[src/rtl/msm_arr_engine_if.sv]
// Handshake and memory-port bundle for msm_arr_engine.
// slave: the engine side; master: the controller / memory side.
interface msm_arr_engine_if #(
  parameter int AWIDTH = 7
);
  logic              ap_start;
  logic              ap_done;
  logic              ap_idle;
  logic              ap_ready;

  logic [AWIDTH-1:0] P_arr_x_address0;
  logic [AWIDTH-1:0] P_arr_y_address0;
  logic [AWIDTH-1:0] P_arr_z_address0;
  logic [AWIDTH-1:0] K_arr_address0;
  logic              P_arr_x_ce0;
  logic              P_arr_y_ce0;
  logic              P_arr_z_ce0;
  logic              K_arr_ce0;
  logic [12:0]       P_arr_x_q0;
  logic [12:0]       P_arr_y_q0;
  logic [12:0]       P_arr_z_q0;
  logic [12:0]       K_arr_q0;

  logic [4:0]        B_i_address0;
  logic [4:0]        B_i_address1;
  logic              B_i_ce0;
  logic              B_i_ce1;
  logic              B_i_we0;
  logic              B_i_we1;
  logic [31:0]       B_i_d0;
  logic [31:0]       B_i_d1;

  modport slave (
    input  ap_start,
    output ap_done, ap_idle, ap_ready,
    output P_arr_x_address0, P_arr_y_address0, P_arr_z_address0, K_arr_address0,
    output P_arr_x_ce0, P_arr_y_ce0, P_arr_z_ce0, K_arr_ce0,
    input  P_arr_x_q0, P_arr_y_q0, P_arr_z_q0, K_arr_q0,
    output B_i_address0, B_i_address1, B_i_ce0, B_i_ce1,
    output B_i_we0, B_i_we1, B_i_d0, B_i_d1
  );

  modport master (
    output ap_start,
    input  ap_done, ap_idle, ap_ready,
    input  P_arr_x_address0, P_arr_y_address0, P_arr_z_address0, K_arr_address0,
    input  P_arr_x_ce0, P_arr_y_ce0, P_arr_z_ce0, K_arr_ce0,
    output P_arr_x_q0, P_arr_y_q0, P_arr_z_q0, K_arr_q0,
    input  B_i_address0, B_i_address1, B_i_ce0, B_i_ce1,
    input  B_i_we0, B_i_we1, B_i_d0, B_i_d1
  );
endinterface

[src/rtl/msm_arr_engine.sv]
// MSM bucket-accumulation engine: streams N points and scalars, sorts each
// point into one of 32 buckets by a 5-bit scalar window, accumulates x/y
// modulo 8191 plus a saturating count, then dumps buckets two per cycle.
// Optional build macro: MSM_ARR_INF_SKIP_EN (points with z == 0 are skipped).
//
// state   | meaning
// --------+-----------------------------------------------------------
// IDLE    | waiting for ap_start; buckets cleared on acceptance
// READ    | k = 0..N: issue read k (k<N), accumulate point k-1 (k>=1)
// WRITE   | w = 0..15: write buckets 2w / 2w+1 on ports 0 / 1
// DONE    | one-cycle ap_done / ap_ready pulse
module msm_arr_engine #(
  parameter int AWIDTH    = 7,
  parameter int N         = 128,
  parameter int WIN_SHIFT = 0
) (
  input  logic               ap_clk,
  input  logic               ap_rst,
  msm_arr_engine_if.slave    bus
);

  localparam logic [1:0] ST_IDLE  = 2'd0;
  localparam logic [1:0] ST_READ  = 2'd1;
  localparam logic [1:0] ST_WRITE = 2'd2;
  localparam logic [1:0] ST_DONE  = 2'd3;

  localparam logic [12:0]     P_MOD  = 13'd8191;
  localparam logic [AWIDTH:0] K_LAST = (AWIDTH+1)'(N);

  logic [1:0]        state_q;
  logic [AWIDTH:0]   k_q;
  logic [3:0]        w_q;
  logic [31:0]       bucket_q [32];

  logic              rd_en;
  logic              acc_phase;
  logic              acc_en;
  logic              wr_en;
  logic              pt_valid;
  logic [12:0]       x_red;
  logic [12:0]       y_red;
  logic [17:0]       k_ext;
  logic [4:0]        digit;
  logic [31:0]       cur_word;
  logic [5:0]        cnt_next;
  logic [31:0]       new_word;

  function automatic logic [12:0] mod_add(input logic [12:0] a, input logic [12:0] b);
    logic [13:0] s;
    s = {1'b0, a} + {1'b0, b};
    if (s >= {1'b0, P_MOD}) s = s - {1'b0, P_MOD};
    return s[12:0];
  endfunction

  assign rd_en     = (state_q == ST_READ) && (k_q != K_LAST);
  assign acc_phase = (state_q == ST_READ) && (k_q != '0);
  assign wr_en     = (state_q == ST_WRITE);

  // 8191 is congruent to 0, so fold it before accumulation.
  assign x_red = (bus.P_arr_x_q0 == P_MOD) ? 13'd0 : bus.P_arr_x_q0;
  assign y_red = (bus.P_arr_y_q0 == P_MOD) ? 13'd0 : bus.P_arr_y_q0;

`ifdef MSM_ARR_INF_SKIP_EN
  logic [12:0] z_red;
  assign z_red    = (bus.P_arr_z_q0 == P_MOD) ? 13'd0 : bus.P_arr_z_q0;
  assign pt_valid = (z_red != 13'd0);
`else
  logic unused_z;
  assign unused_z = ^bus.P_arr_z_q0;
  assign pt_valid = 1'b1;
`endif

  // Zero-extended scalar so windows reaching past bit 12 read zeros.
  assign k_ext = {5'd0, bus.K_arr_q0};
  assign digit = 5'(k_ext >> WIN_SHIFT);

  assign acc_en   = acc_phase && pt_valid;
  assign cur_word = bucket_q[digit];
  assign cnt_next = (cur_word[5:0] == 6'd63) ? 6'd63 : cur_word[5:0] + 6'd1;
  assign new_word = {mod_add(cur_word[31:19], y_red),
                     mod_add(cur_word[18:6], x_red),
                     cnt_next};

  // Outputs decode from registered state, so reset forces them low at once.
  assign bus.ap_idle  = (state_q == ST_IDLE);
  assign bus.ap_done  = (state_q == ST_DONE);
  assign bus.ap_ready = (state_q == ST_DONE);

  assign bus.P_arr_x_address0 = rd_en ? k_q[AWIDTH-1:0] : '0;
  assign bus.P_arr_y_address0 = rd_en ? k_q[AWIDTH-1:0] : '0;
  assign bus.P_arr_z_address0 = rd_en ? k_q[AWIDTH-1:0] : '0;
  assign bus.K_arr_address0   = rd_en ? k_q[AWIDTH-1:0] : '0;
  assign bus.P_arr_x_ce0      = rd_en;
  assign bus.P_arr_y_ce0      = rd_en;
  assign bus.P_arr_z_ce0      = rd_en;
  assign bus.K_arr_ce0        = rd_en;

  assign bus.B_i_address0 = wr_en ? {w_q, 1'b0} : '0;
  assign bus.B_i_address1 = wr_en ? {w_q, 1'b1} : '0;
  assign bus.B_i_ce0      = wr_en;
  assign bus.B_i_ce1      = wr_en;
  assign bus.B_i_we0      = wr_en;
  assign bus.B_i_we1      = wr_en;
  assign bus.B_i_d0       = wr_en ? bucket_q[{w_q, 1'b0}] : '0;
  assign bus.B_i_d1       = wr_en ? bucket_q[{w_q, 1'b1}] : '0;

  // Sequencer: read index k, write index w, and phase transitions.
  always_ff @(posedge ap_clk or posedge ap_rst) begin
    if (ap_rst) begin
      state_q <= ST_IDLE;
      k_q     <= '0;
      w_q     <= '0;
    end else begin
      case (state_q)
        ST_IDLE: begin
          if (bus.ap_start) begin
            state_q <= ST_READ;
            k_q     <= '0;
          end
        end
        ST_READ: begin
          if (k_q == K_LAST) begin
            state_q <= ST_WRITE;
            w_q     <= '0;
          end else begin
            k_q <= k_q + 1'b1;
          end
        end
        ST_WRITE: begin
          if (w_q == 4'd15) state_q <= ST_DONE;
          else              w_q     <= w_q + 4'd1;
        end
        default: begin
          state_q <= ST_IDLE;
          k_q     <= '0;
          w_q     <= '0;
        end
      endcase
    end
  end

  // Bucket file: cleared on run acceptance, one single-cycle update per point.
  always_ff @(posedge ap_clk or posedge ap_rst) begin
    if (ap_rst) begin
      for (int i = 0; i < 32; i++) bucket_q[i] <= '0;
    end else if ((state_q == ST_IDLE) && bus.ap_start) begin
      for (int i = 0; i < 32; i++) bucket_q[i] <= '0;
    end else if (acc_en) begin
      bucket_q[digit] <= new_word;
    end
  end

endmodule

[src/flat_wrapper.sv]
// flat-port wrapper written by rule: the top's interface ports become plain ports
module msm_arr_engine_flat 
#(
  parameter int AWIDTH    = 7,
  parameter int N         = 128,
  parameter int WIN_SHIFT = 0
)
  (ap_clk, ap_rst, bus_ap_start, bus_ap_done, bus_ap_idle, bus_ap_ready, bus_P_arr_x_address0, bus_P_arr_y_address0, bus_P_arr_z_address0, bus_K_arr_address0, bus_P_arr_x_ce0, bus_P_arr_y_ce0, bus_P_arr_z_ce0, bus_K_arr_ce0, bus_P_arr_x_q0, bus_P_arr_y_q0, bus_P_arr_z_q0, bus_K_arr_q0, bus_B_i_address0, bus_B_i_address1, bus_B_i_ce0, bus_B_i_ce1, bus_B_i_we0, bus_B_i_we1, bus_B_i_d0, bus_B_i_d1);
  msm_arr_engine_if #(.AWIDTH(AWIDTH)) bus_i ();
  input  logic ap_clk;
  input  logic ap_rst;
  input wire logic [$bits(bus_i.ap_start)-1:0] bus_ap_start;
  output wire logic [$bits(bus_i.ap_done)-1:0] bus_ap_done;
  output wire logic [$bits(bus_i.ap_idle)-1:0] bus_ap_idle;
  output wire logic [$bits(bus_i.ap_ready)-1:0] bus_ap_ready;
  output wire logic [$bits(bus_i.P_arr_x_address0)-1:0] bus_P_arr_x_address0;
  output wire logic [$bits(bus_i.P_arr_y_address0)-1:0] bus_P_arr_y_address0;
  output wire logic [$bits(bus_i.P_arr_z_address0)-1:0] bus_P_arr_z_address0;
  output wire logic [$bits(bus_i.K_arr_address0)-1:0] bus_K_arr_address0;
  output wire logic [$bits(bus_i.P_arr_x_ce0)-1:0] bus_P_arr_x_ce0;
  output wire logic [$bits(bus_i.P_arr_y_ce0)-1:0] bus_P_arr_y_ce0;
  output wire logic [$bits(bus_i.P_arr_z_ce0)-1:0] bus_P_arr_z_ce0;
  output wire logic [$bits(bus_i.K_arr_ce0)-1:0] bus_K_arr_ce0;
  input wire logic [$bits(bus_i.P_arr_x_q0)-1:0] bus_P_arr_x_q0;
  input wire logic [$bits(bus_i.P_arr_y_q0)-1:0] bus_P_arr_y_q0;
  input wire logic [$bits(bus_i.P_arr_z_q0)-1:0] bus_P_arr_z_q0;
  input wire logic [$bits(bus_i.K_arr_q0)-1:0] bus_K_arr_q0;
  output wire logic [$bits(bus_i.B_i_address0)-1:0] bus_B_i_address0;
  output wire logic [$bits(bus_i.B_i_address1)-1:0] bus_B_i_address1;
  output wire logic [$bits(bus_i.B_i_ce0)-1:0] bus_B_i_ce0;
  output wire logic [$bits(bus_i.B_i_ce1)-1:0] bus_B_i_ce1;
  output wire logic [$bits(bus_i.B_i_we0)-1:0] bus_B_i_we0;
  output wire logic [$bits(bus_i.B_i_we1)-1:0] bus_B_i_we1;
  output wire logic [$bits(bus_i.B_i_d0)-1:0] bus_B_i_d0;
  output wire logic [$bits(bus_i.B_i_d1)-1:0] bus_B_i_d1;
  assign bus_i.ap_start = bus_ap_start;
  assign bus_ap_done = bus_i.ap_done;
  assign bus_ap_idle = bus_i.ap_idle;
  assign bus_ap_ready = bus_i.ap_ready;
  assign bus_P_arr_x_address0 = bus_i.P_arr_x_address0;
  assign bus_P_arr_y_address0 = bus_i.P_arr_y_address0;
  assign bus_P_arr_z_address0 = bus_i.P_arr_z_address0;
  assign bus_K_arr_address0 = bus_i.K_arr_address0;
  assign bus_P_arr_x_ce0 = bus_i.P_arr_x_ce0;
  assign bus_P_arr_y_ce0 = bus_i.P_arr_y_ce0;
  assign bus_P_arr_z_ce0 = bus_i.P_arr_z_ce0;
  assign bus_K_arr_ce0 = bus_i.K_arr_ce0;
  assign bus_i.P_arr_x_q0 = bus_P_arr_x_q0;
  assign bus_i.P_arr_y_q0 = bus_P_arr_y_q0;
  assign bus_i.P_arr_z_q0 = bus_P_arr_z_q0;
  assign bus_i.K_arr_q0 = bus_K_arr_q0;
  assign bus_B_i_address0 = bus_i.B_i_address0;
  assign bus_B_i_address1 = bus_i.B_i_address1;
  assign bus_B_i_ce0 = bus_i.B_i_ce0;
  assign bus_B_i_ce1 = bus_i.B_i_ce1;
  assign bus_B_i_we0 = bus_i.B_i_we0;
  assign bus_B_i_we1 = bus_i.B_i_we1;
  assign bus_B_i_d0 = bus_i.B_i_d0;
  assign bus_B_i_d1 = bus_i.B_i_d1;
  msm_arr_engine #(.AWIDTH(AWIDTH), .N(N), .WIN_SHIFT(WIN_SHIFT)) u_core (.ap_clk(ap_clk), .ap_rst(ap_rst), .bus(bus_i));
endmodule
[config.mk]
export PLATFORM = asap7
export DESIGN_NAME = msm_arr_engine_flat
export DESIGN_NICKNAME = d
export VERILOG_FILES = /design/src/rtl/msm_arr_engine_if.sv /design/src/rtl/msm_arr_engine.sv /design/src/flat_wrapper.sv
export SDC_FILE = /design/constraint.sdc
export NUM_CORES = 2
export LEC_CHECK = 0
export ABC_AREA = 1
export BUFFER_PORTS_ARGS = -buffer_cell BUFx2_ASAP7_75t_R
export CORE_MARGIN = 1
export CORE_UTILIZATION = 25
export CORNER = TC
export CTS_CLUSTER_SIZE = 28
export DETAILED_ROUTE_END_ITERATION = 7
export SLEW_MARGIN = 10
export SYNTH_ARGS = -nofsm -noshare
export SYNTH_HDL_FRONTEND = slang
export SYNTH_SLANG_ARGS = --single-unit
[constraint.sdc]
# times in ps, capacitances in fF
create_clock -name ap_clk -period 6190 [get_ports ap_clk]
set_input_delay 1547.5 -clock ap_clk [delete_from_list [all_inputs] [get_ports ap_clk]]
set_output_delay 1547.5 -clock ap_clk [all_outputs]
set_load 0.5 [all_outputs]
[asap7_excerpts/config.mk]
# Some lines of asap7/config.mk
# The design's config.mk overrides what is set with ?=.
export DONT_USE_CELLS          = *x1p*_ASAP7* *xp*_ASAP7*
export DONT_USE_CELLS          += SDF* ICG*
export MIN_ROUTING_LAYER       ?= M2
export MIN_CLK_ROUTING_LAYER   ?= M4
export MAX_ROUTING_LAYER       ?= M7
[asap7_excerpts/tech.lef]
# Some lines of asap7/lef/asap7_tech_1x_201209.lef
LAYER M2
  TYPE ROUTING ;
  DIRECTION HORIZONTAL ;
  WIDTH 0.018 ;
  PITCH 0.045 0.036 ;
END M2
LAYER M3
  TYPE ROUTING ;
  DIRECTION VERTICAL ;
  PITCH 0.036 ;
  WIDTH 0.018 ;
END M3
LAYER M4
  TYPE ROUTING ;
  DIRECTION HORIZONTAL ;
  PITCH 0.048 ;
  WIDTH 0.024 ;
END M4
LAYER M5
  TYPE ROUTING ;
  DIRECTION VERTICAL ;
  PITCH 0.048 ;
  WIDTH 0.024 ;
END M5
LAYER M6
  TYPE ROUTING ;
  DIRECTION HORIZONTAL ;
  PITCH 0.064 ;
  WIDTH 0.032 ;
END M6
LAYER M7
  TYPE ROUTING ;
  DIRECTION VERTICAL ;
  PITCH 0.064 ;
  WIDTH 0.032 ;
  TYPE ROUTING ;
  DIRECTION VERTICAL ;
END M7
# Some lines of asap7/lef/asap7sc7p5t_28_R_1x_220121a.lef
SITE asap7sc7p5t
  CLASS CORE ;
  SIZE 0.054 BY 0.270 ;
END asap7sc7p5t
[asap7_excerpts/setRC.tcl]
# Some lines of asap7/setRC.tcl
# Resistance in kohm and capacitance in fF, per um of wire. Final timing uses extracted values instead.
set_layer_rc -layer M2 -resistance 4.62311E-02 -capacitance 1.84542E-01
set_layer_rc -layer M3 -resistance 3.63251E-02 -capacitance 1.53955E-01
set_layer_rc -layer M4 -resistance 2.03083E-02 -capacitance 1.89434E-01
set_layer_rc -layer M5 -resistance 1.93005E-02 -capacitance 1.71593E-01
set_layer_rc -layer M6 -resistance 1.18619E-02 -capacitance 1.76146E-01
set_layer_rc -layer M7 -resistance 1.25311E-02 -capacitance 1.47030E-01
set_wire_rc -signal -resistance 3.23151E-02 -capacitance 1.73323E-01
set_wire_rc -clock -resistance 5.13971E-02 -capacitance 1.44549E-01
[asap7_excerpts/cells.lib]
/* An excerpt, not the whole library; the values are those that the flow read. It holds, for a
   selection of cell families, the type with the most instances after synthesis. It also covers part
   of the worst setup path after synthesis. Delay tables are given for some arcs of that path, cut
   to the rows and columns near its slews and loads. Of an arc's conditions, only those that set its
   delay on the path are kept. Further tables are examples, with their first few index points only.
   All files have the units and conditions of the first. Everything else is left out. */
/* asap7/lib/NLDM/asap7sc7p5t_INVBUF_RVT_TT_nldm_220122.lib.gz */
library (asap7sc7p5t_INVBUF_RVT_TT_nldm_211120) {
  delay_model : table_lookup;
  capacitive_load_unit (1,ff);
  leakage_power_unit : "1pW";
  time_unit : "1ps";
  voltage_unit : "1V";
  nom_temperature : 25;
  nom_voltage : 0.7;
  operating_conditions (PVT_0P7V_25C) {
    process : 1;
    temperature : 25;
    voltage : 0.7;
  }
  lu_table_template (delay_template_7x7_x1) {
    variable_1 : input_net_transition;
    variable_2 : total_output_net_capacitance;
  }
  cell (BUFx2_ASAP7_75t_R) {
    area : 0.0729;
    leakage_power () {
      value : 136.426;
    }
    pin (Y) {
      direction : output;
      function : "A";
      max_capacitance : 92.16;
    }
    pin (A) {
      direction : input;
      capacitance : 0.534279;
    }
  }
  cell (BUFx5_ASAP7_75t_R) {
    area : 0.11664;
    pin (Y) {
      direction : output;
      function : "A";
      max_capacitance : 184.32;
      timing () {
        related_pin : "A";
        timing_sense : positive_unate;
        timing_type : combinational;
        cell_rise (delay_template_7x7_x1) {
          index_1 ("20, 40");
          index_2 ("11.52, 23.04");
          values ( \
            "33.8334, 43.5031", \
            "40.1994, 49.8038" \
          );
        }
      }
    }
    pin (A) {
      direction : input;
      capacitance : 0.629797;
    }
  }
  cell (INVx1_ASAP7_75t_R) {
    area : 0.04374;
    leakage_power () {
      value : 51.1588;
    }
    pin (Y) {
      direction : output;
      function : "!A";
      max_capacitance : 46.08;
      timing () {
        related_pin : "A";
        timing_sense : negative_unate;
        timing_type : combinational;
        cell_fall (delay_template_7x7_x1) {
          index_1 ("40, 80");
          index_2 ("1.44, 2.88");
          values ( \
            "17.8226, 24.5832", \
            "23.7179, 33.1966" \
          );
        }
      }
    }
    pin (A) {
      direction : input;
      capacitance : 0.619928;
    }
  }
}
/* asap7/lib/NLDM/asap7sc7p5t_OA_RVT_TT_nldm_211120.lib.gz */
library (asap7sc7p5t_OA_RVT_TT_nldm_211120) {
  lu_table_template (delay_template_7x7_x1) {
    variable_1 : input_net_transition;
    variable_2 : total_output_net_capacitance;
  }
  power_lut_template (power_template_7x7_x1) {
    variable_1 : input_transition_time;
    variable_2 : total_output_net_capacitance;
  }
  cell (OAI21x1_ASAP7_75t_R) {
    area : 0.11664;
    leakage_power () {
      value : 140.085;
    }
    pin (Y) {
      direction : output;
      function : "(!A1 * !A2) + (!B)";
      max_capacitance : 46.08;
      timing () {
        related_pin : "A2";
        timing_sense : negative_unate;
        timing_type : combinational;
        cell_rise (delay_template_7x7_x1) {
          index_1 ("20, 40, 80");
          index_2 ("0.72, 1.44");
          values ( \
            "14.1583, 17.2087", \
            "17.7709, 21.4119", \
            "22.9054, 27.3503" \
          );
        }
      }
      internal_power () {
        related_pin : "B";
        when : "(!A1 * A2)";
        rise_power (power_template_7x7_x1) {
          index_1 ("5, 10, 20");
          index_2 ("0.72, 1.44");
          values ( \
            "0.340016, 0.343668", \
            "0.330112, 0.336726", \
            "0.325808, 0.327741" \
          );
        }
      }
    }
    pin (A1) {
      direction : input;
      capacitance : 1.1124;
    }
    pin (A2) {
      direction : input;
      capacitance : 0.952497;
    }
    pin (B) {
      direction : input;
      capacitance : 1.25069;
    }
  }
}
/* asap7/lib/NLDM/asap7sc7p5t_SEQ_RVT_TT_nldm_220123.lib */
library (asap7sc7p5t_SEQ_RVT_TT_nldm_220123) {
  power_lut_template (passive_power_template_7x1) {
    variable_1 : input_transition_time;
  }
  cell (DFFASRHQNx1_ASAP7_75t_R) {
    area : 0.37908;
    leakage_power () {
      value : 288.555;
    }
    pin (QN) {
      direction : output;
      function : "IQN";
      max_capacitance : 46.08;
    }
    pin (CLK) {
      direction : input;
      capacitance : 0.462899;
      internal_power () {
        when : "(!D * !RESETN * !SETN * !QN)";
        rise_power (passive_power_template_7x1) {
          index_1 ("5, 10, 20");
          values ( \
            "0.267014, 0.264108, 0.259228" \
          );
        }
      }
    }
    pin (D) {
      direction : input;
      capacitance : 0.561679;
    }
    pin (RESETN) {
      direction : input;
      capacitance : 0.73979;
    }
    pin (SETN) {
      direction : input;
      capacitance : 1.07945;
    }
    ff (IQN,IQNN) {
      clear : "!SETN";
      clocked_on : "CLK";
      next_state : "!D";
      preset : "!RESETN";
    }
  }
}
/* asap7/lib/NLDM/asap7sc7p5t_SIMPLE_RVT_TT_nldm_211120.lib.gz */
library (asap7sc7p5t_SIMPLE_RVT_TT_nldm_211120) {
  lu_table_template (delay_template_7x7_x1) {
    variable_1 : input_net_transition;
    variable_2 : total_output_net_capacitance;
  }
  cell (FAx1_ASAP7_75t_R) {
    area : 0.20412;
    pin (CON) {
      direction : output;
      function : "(!A * !B) + (!A * !CI) + (!B * !CI)";
      max_capacitance : 46.08;
      timing () {
        related_pin : "B";
        timing_sense : negative_unate;
        timing_type : combinational;
        when : "(!A * CI)";
        cell_rise (delay_template_7x7_x1) {
          index_1 ("10, 20, 40");
          index_2 ("2.88, 5.76");
          values ( \
            "39.2851, 61.7625", \
            "42.4856, 65.0766", \
            "48.8179, 71.462" \
          );
        }
      }
    }
    pin (SN) {
      direction : output;
      function : "(A * B * !CI) + (A * !B * CI) + (!A * B * CI) + (!A * !B * !CI)";
      max_capacitance : 46.08;
    }
    pin (A) {
      direction : input;
      capacitance : 1.82696;
    }
    pin (B) {
      direction : input;
      capacitance : 1.99671;
    }
    pin (CI) {
      direction : input;
      capacitance : 1.49446;
    }
  }
  cell (NAND2x1_ASAP7_75t_R) {
    area : 0.08748;
    leakage_power () {
      value : 91.2355;
    }
    pin (Y) {
      direction : output;
      function : "(!A) + (!B)";
      max_capacitance : 46.08;
    }
    pin (A) {
      direction : input;
      capacitance : 0.990183;
    }
    pin (B) {
      direction : input;
      capacitance : 0.990331;
    }
  }
  cell (NAND3x2_ASAP7_75t_R) {
    area : 0.2916;
    pin (Y) {
      direction : output;
      function : "(!A) + (!B) + (!C)";
      max_capacitance : 92.16;
      timing () {
        related_pin : "B";
        timing_sense : negative_unate;
        timing_type : combinational;
        cell_rise (delay_template_7x7_x1) {
          index_1 ("10, 20, 40, 80");
          index_2 ("2.88, 5.76");
          values ( \
            "17.2823, 23.2594", \
            "20.8976, 26.8154", \
            "27.7696, 34.2778", \
            "37.8482, 46.7584" \
          );
        }
      }
    }
    pin (A) {
      direction : input;
      capacitance : 2.64384;
    }
    pin (B) {
      direction : input;
      capacitance : 2.58437;
    }
    pin (C) {
      direction : input;
      capacitance : 2.38467;
    }
  }
  cell (NOR2x1_ASAP7_75t_R) {
    area : 0.08748;
    pin (Y) {
      direction : output;
      function : "(!A * !B)";
      max_capacitance : 46.08;
      timing () {
        related_pin : "B";
        timing_sense : negative_unate;
        timing_type : combinational;
        cell_rise (delay_template_7x7_x1) {
          index_1 ("10, 20");
          index_2 ("0.72, 1.44, 2.88");
          values ( \
            "9.71345, 12.7294, 18.3724", \
            "12.2779, 15.8252, 21.623" \
          );
        }
      }
    }
    pin (A) {
      direction : input;
      capacitance : 1.00136;
    }
    pin (B) {
      direction : input;
      capacitance : 1.01718;
    }
  }
}
# The excerpt's cells in the synthesized netlist
# synth_cells_by_type
lib_cell,count,total_area_um2
NAND2x1,1399,122.385
OAI21x1,1270,148.133
INVx1,1114,48.726
DFFASRHQNx1,1038,393.485
BUFx2,555,40.460
NOR2x1,393,34.380
BUFx5,13,1.516
FAx1,2,0.408
NAND3x2,1,0.292
other types (39),2738,295.784
all cells,8523,1085.568

# Cell delays on the worst setup path before layout
# No wires, ideal clock.
# synth_launch
path_kind,in2reg
input_arrival_ps,1547.5
# synth_arcs
lib_cell,arc,edge_in_out,input_transition_ps,fanout,output_load_fF,arc_delay_ps
BUFx6f,A -> Y,fall -> fall,0.0,8,10.94,19.6
INVx5,A -> Y,fall -> rise,17.1,10,10.07,16.4
BUFx3,A -> Y,rise -> rise,21.6,10,11.52,35.2
BUFx5,A -> Y,rise -> rise,37.7,10,12.37,40.2
OAI21x1,B -> Y,rise -> fall,28.2,1,1.11,15.5
AOI21x1,A1 -> Y,fall -> rise,17.0,1,1.02,13.9
NOR2x1,B -> Y,rise -> fall,21.4,1,0.95,13.0
NAND2x1,A -> Y,fall -> rise,14.2,4,4.42,28.6
NOR2x1,A -> Y,rise -> fall,45.7,1,2.00,25.5
FAx1,B -> CON,fall -> rise,26.7,3,2.93,45.0
INVx1,A -> Y,rise -> fall,70.9,2,2.20,27.0
XOR2x2,B -> Y,fall -> rise,30.5,3,2.82,44.5
NOR2x1,B -> Y,rise -> fall,18.7,2,2.22,17.1
OAI21x1,B -> Y,fall -> rise,21.0,2,2.89,16.2
NOR2x2,B -> Y,rise -> fall,34.2,3,4.39,21.6
NAND3x2,B -> Y,fall -> rise,23.8,4,5.22,27.1
NOR2x2,B -> Y,rise -> fall,36.8,3,3.42,20.2
NAND3x1,A -> Y,fall -> rise,22.6,2,1.90,20.8
OAI21x1,A2 -> Y,rise -> fall,30.1,3,3.23,21.0
BUFx6f,A -> Y,fall -> fall,28.7,10,10.15,29.0
NOR2x1,B -> Y,fall -> rise,16.6,1,1.02,12.8
NOR2x1,B -> Y,rise -> fall,15.6,5,4.92,25.0
BUFx4f,A -> Y,fall -> fall,39.0,10,9.52,35.4
OAI21x1,A2 -> Y,fall -> rise,21.2,1,0.56,13.7
# synth_path_end
arrival_time_ps,2131.7
required_ps,6161.7
slack_ps,4029.9

==> out/results.ini <==
[sta]
hold_viol_final = 0
clock.fmax_mhz = 394
relSlewSlack_pct = -7.21
fin_crit_ps = 2540
finalSetupTns_ps = 0
setup_viol = 0
slew_viol_final = 53
timing.hold.ws_ps = 57.4
period_share_pct = 41.0
fin_skew_ps = 17.3
rsz0062_at_grt = no
worst_slew_pin_slew_ps = 343

[route]
vias_per_cell = 8.74
routedWlPerCell_um = 3.95
drt_iter0_drc = 1802
totalWireLength_mm = 39.5
drc = 0
detail-route-antenna-nets = 0
vias = 87405
first_pass_iters = 8

[setup_path]
startpoint = bus_K_arr_q0[0]
r2r_setup_slack_ps = 5404
required_ps = 6263
path_class = input port to register
reg2reg_from = u_core.bucket_q[629]$_DFFE_PP0P_
end_kind = register
worst-path-max-fanout = 122
crit_arrival_ps = 2613
startpoint_type = input port

[clocking]
clkLatencyLatePin_ps = 112
cts_root_buf = BUFx16f
clk_transition_reported_paths_ps = 19
cts_resized = 0
cts_setup_buffers = 0
clock-sinks = 1038
htreeDepth = 2
cts-buffers-inserted = 61
ctsHoldBuffers = 0
cts_tree = built
clk_path_buf_depth = 3

[place]
placed_cells = 9885
finalWeightedCongestion = 0.586
io_buffers = 145
hpwl_mm = 23.3

[floorplan]
die-area_sq_um = 4610
die_x_um = 67.9
start_util_pct = 25.1
rows = 243
ios = 168
core_sq_um = 4320
die_h_um = 67.9

[finish]
area_delta_synth_final_pct = 6.60
layout.nets = 9279
final_cells = 10005
final_util_pct = 26.8
nFillCells = 19461
antennaDiodeCount = 0
drive_above_1_share_pct = 14.5

[power]
clkPwrFrac_pct = 25.1
switchingPower_uw = 359
power_frac_comb_pct = 50.8
leakage_uw = 0.917
pwr-share-seq_pct = 24.1
powerDensity_nw_per_um2 = 667
internal-power_uw = 412
ir_worst_vdd_mv = 0.433
swShare_pct = 46.5

[synthesis]
synth_cells = 8523
synthFlopType = DFFASRHQNx1
syn-mean-instance-area_sq_um = 0.127
ys_ff_latch = 1038
synthDistinctLibCells = 48
synth-async-reset-ratio_pct = 100
syn-cell-area_sq_um = 1090
ys_warn_count = 1
seq_area_frac_synth_pct = 36.2

[outcome]
failed_checks = slew limit
status = complete, but fails checks

[grt]
overflow = 0
grt_start_max_net_pins = 170
grt_pass1_wl_mm = 53.0
grt_pass1_vias = 70201
gr-usage-all-layers_pct = 9.87

[worst_hold_path]
hp-start = u_core.bucket_q[581]$_DFFE_PP0P_
holdCritPathClass = register to register

[job]
drv_cap = 0

worst paths after layout:
check | cells past startpoint | to
max in group asynchronous | 7 | u_core.bucket_q[947]$_DFFE_PP0P_
hold reg to reg | 1 | u_core.bucket_q[581]$_DFFE_PP0P_
setup reg to reg | 18 | u_core.bucket_q[691]$_DFFE_PP0P_
setup / recovery | 22 | u_core.bucket_q[691]$_DFFE_PP0P_
min in group asynchronous | 2 | u_core.bucket_q[33]$_DFFE_PP0P_
hold / removal | 1 | u_core.bucket_q[581]$_DFFE_PP0P_
power by group through the flow:
stage / clock [uW] / combinational [uW] / sequential [uW]
4_1_cts: 193 / 383 / 186
3_3_place_gp: 0 / 382 / 189
2_1_floorplan: 0 / 328 / 188
5_1_grt: 199 / 402 / 187
6_report: 194 / 392 / 186
3_5_place_dp: 0 / 382 / 189
Yosys cell counts (all sizes together), types with 6 or more instances:
master | instances | area (sq um)
OA21 | 600 | 61.2
AND2 | 100 | 8.75
OR2 | 55 | 4.81
DFFASRHQN | 1038 | 393
OAI22 | 131 | 19.1
INV | 1122 | 49.5
OA211 | 19 | 2.22
AO32 | 40 | 4.67
NOR2 | 406 | 36.3
AND3 | 60 | 5.25
XNOR2 | 6 | 0.962
AND4 | 10 | 1.02
AO22 | 161 | 21.1
OAI21 | 1270 | 148
AO221 | 24 | 3.50
NAND3 | 37 | 6.07
AO21 | 540 | 47.2
BUF | 731 | 61.3
OA22 | 14 | 2.04
AOI21 | 376 | 43.9
XOR2 | 53 | 8.50
AOI22 | 56 | 8.16
OR3 | 240 | 21.0
NAND2 | 1404 | 123
NOR3 | 9 | 1.44
cell type report:
| class | instances | area [sq um] | area share [%] |
|---|---|---|---|
| inverter | 1122 | 50.0 | 4.32 |
| multi-input combinational | 5630 | 581 | 50.2 |
| clock inverter | 28 | 4.43 | 0.383 |
| timing repair buffer | 330 | 30.9 | 2.67 |
| tie | 1039 | 45.4 | 3.93 |
| clock buffer | 87 | 30.4 | 2.63 |
| sequential | 1038 | 393 | 34.0 |
| tap | 731 | 21.3 | 1.84 |
layout by cell type, fill, tap and decap left out, drive strengths merged, types with 4 or more instances in the layout:
master,count
AND2,100
AND3,60
AND4,10
AO21,540
AO22,161
AO221,24
AO32,40
AOI21,376
AOI211,4
AOI22,56
BUF,417
CKINVDC,7
DFFASRHQN,1038
INV,1143
NAND2,1404
NAND3,37
NOR2,406
NOR3,9
OA21,600
OA211,19
OA22,14
OAI21,1270
OAI22,131
OR2,55
OR3,240
TIEHI,1038
XNOR2,6
XOR2,53
metal layers:
layer	track usage [%]	share of wire [%]	wire length, um	up-vias
M7	0	0.0076	3	-
M6	0	0.0076	3	4
M5	1.65	2.6	1010	8
M4	3.62	16	6340	548
M3	20.1	48	19100	7898
M2	22.7	33	13100	50684
M1	-	-	-	28263
state kept, by name, indices dropped and copies added (netlist names):
signal and cells:
u_core.w_q 4, u_core.bucket_q 1024, u_core.state_q 2, u_core.k_q 8
worst max-delay path, cell delays in order:
cell and delay, ps:
BUFx8 35, BUFx10 72, NOR2x1 48, BUFx10 56, NAND2x1 47, OAI21x1 20, OAI21x1 23, AND2x2 26
NAND2x1 15, OAI21x1 16, NAND2x1 24, INVx1 30, NOR2x1 24, AOI21x1 18, OAI21x1 22, AOI21x1 27
NOR2x1 14, OA21x2 26, INVx1 73, OAI21x1 101, XOR2x2 116, OAI21x1 30
cells by family (layout without fill, tap and decap cells):
| logic type | count (synthesis) | in the layout | synth area share, % |
|---|---|---|---|
| compound gates | 3237 | 3237 | 33.4 |
| simple gates | 2329 | 2329 | 19.2 |
| buf+inv | 1853 | 1567 | 10.2 |
| flops | 1038 | 1038 | 36.2 |
| xor+xnor | 59 | 59 | 0.872 |
| fa+ha+maj | 5 | 5 | 0.0739 |
| other cells | 2 | 1039 | 0.00806 |
through the flow:
step / setup WS, ps / total power, uW / cell area (sq um)
floorplan: 1725 / 516 / 1130
global placement: 3626 / 570 / 1120
detailed placement: 3623 / 571 / 1120
CTS: 3743 / 762 / 1160
global route: 3659 / 788 / 1160
finish: 3650 / 772 / 1160
Note: power is estimated with default switching activity, not from simulation.
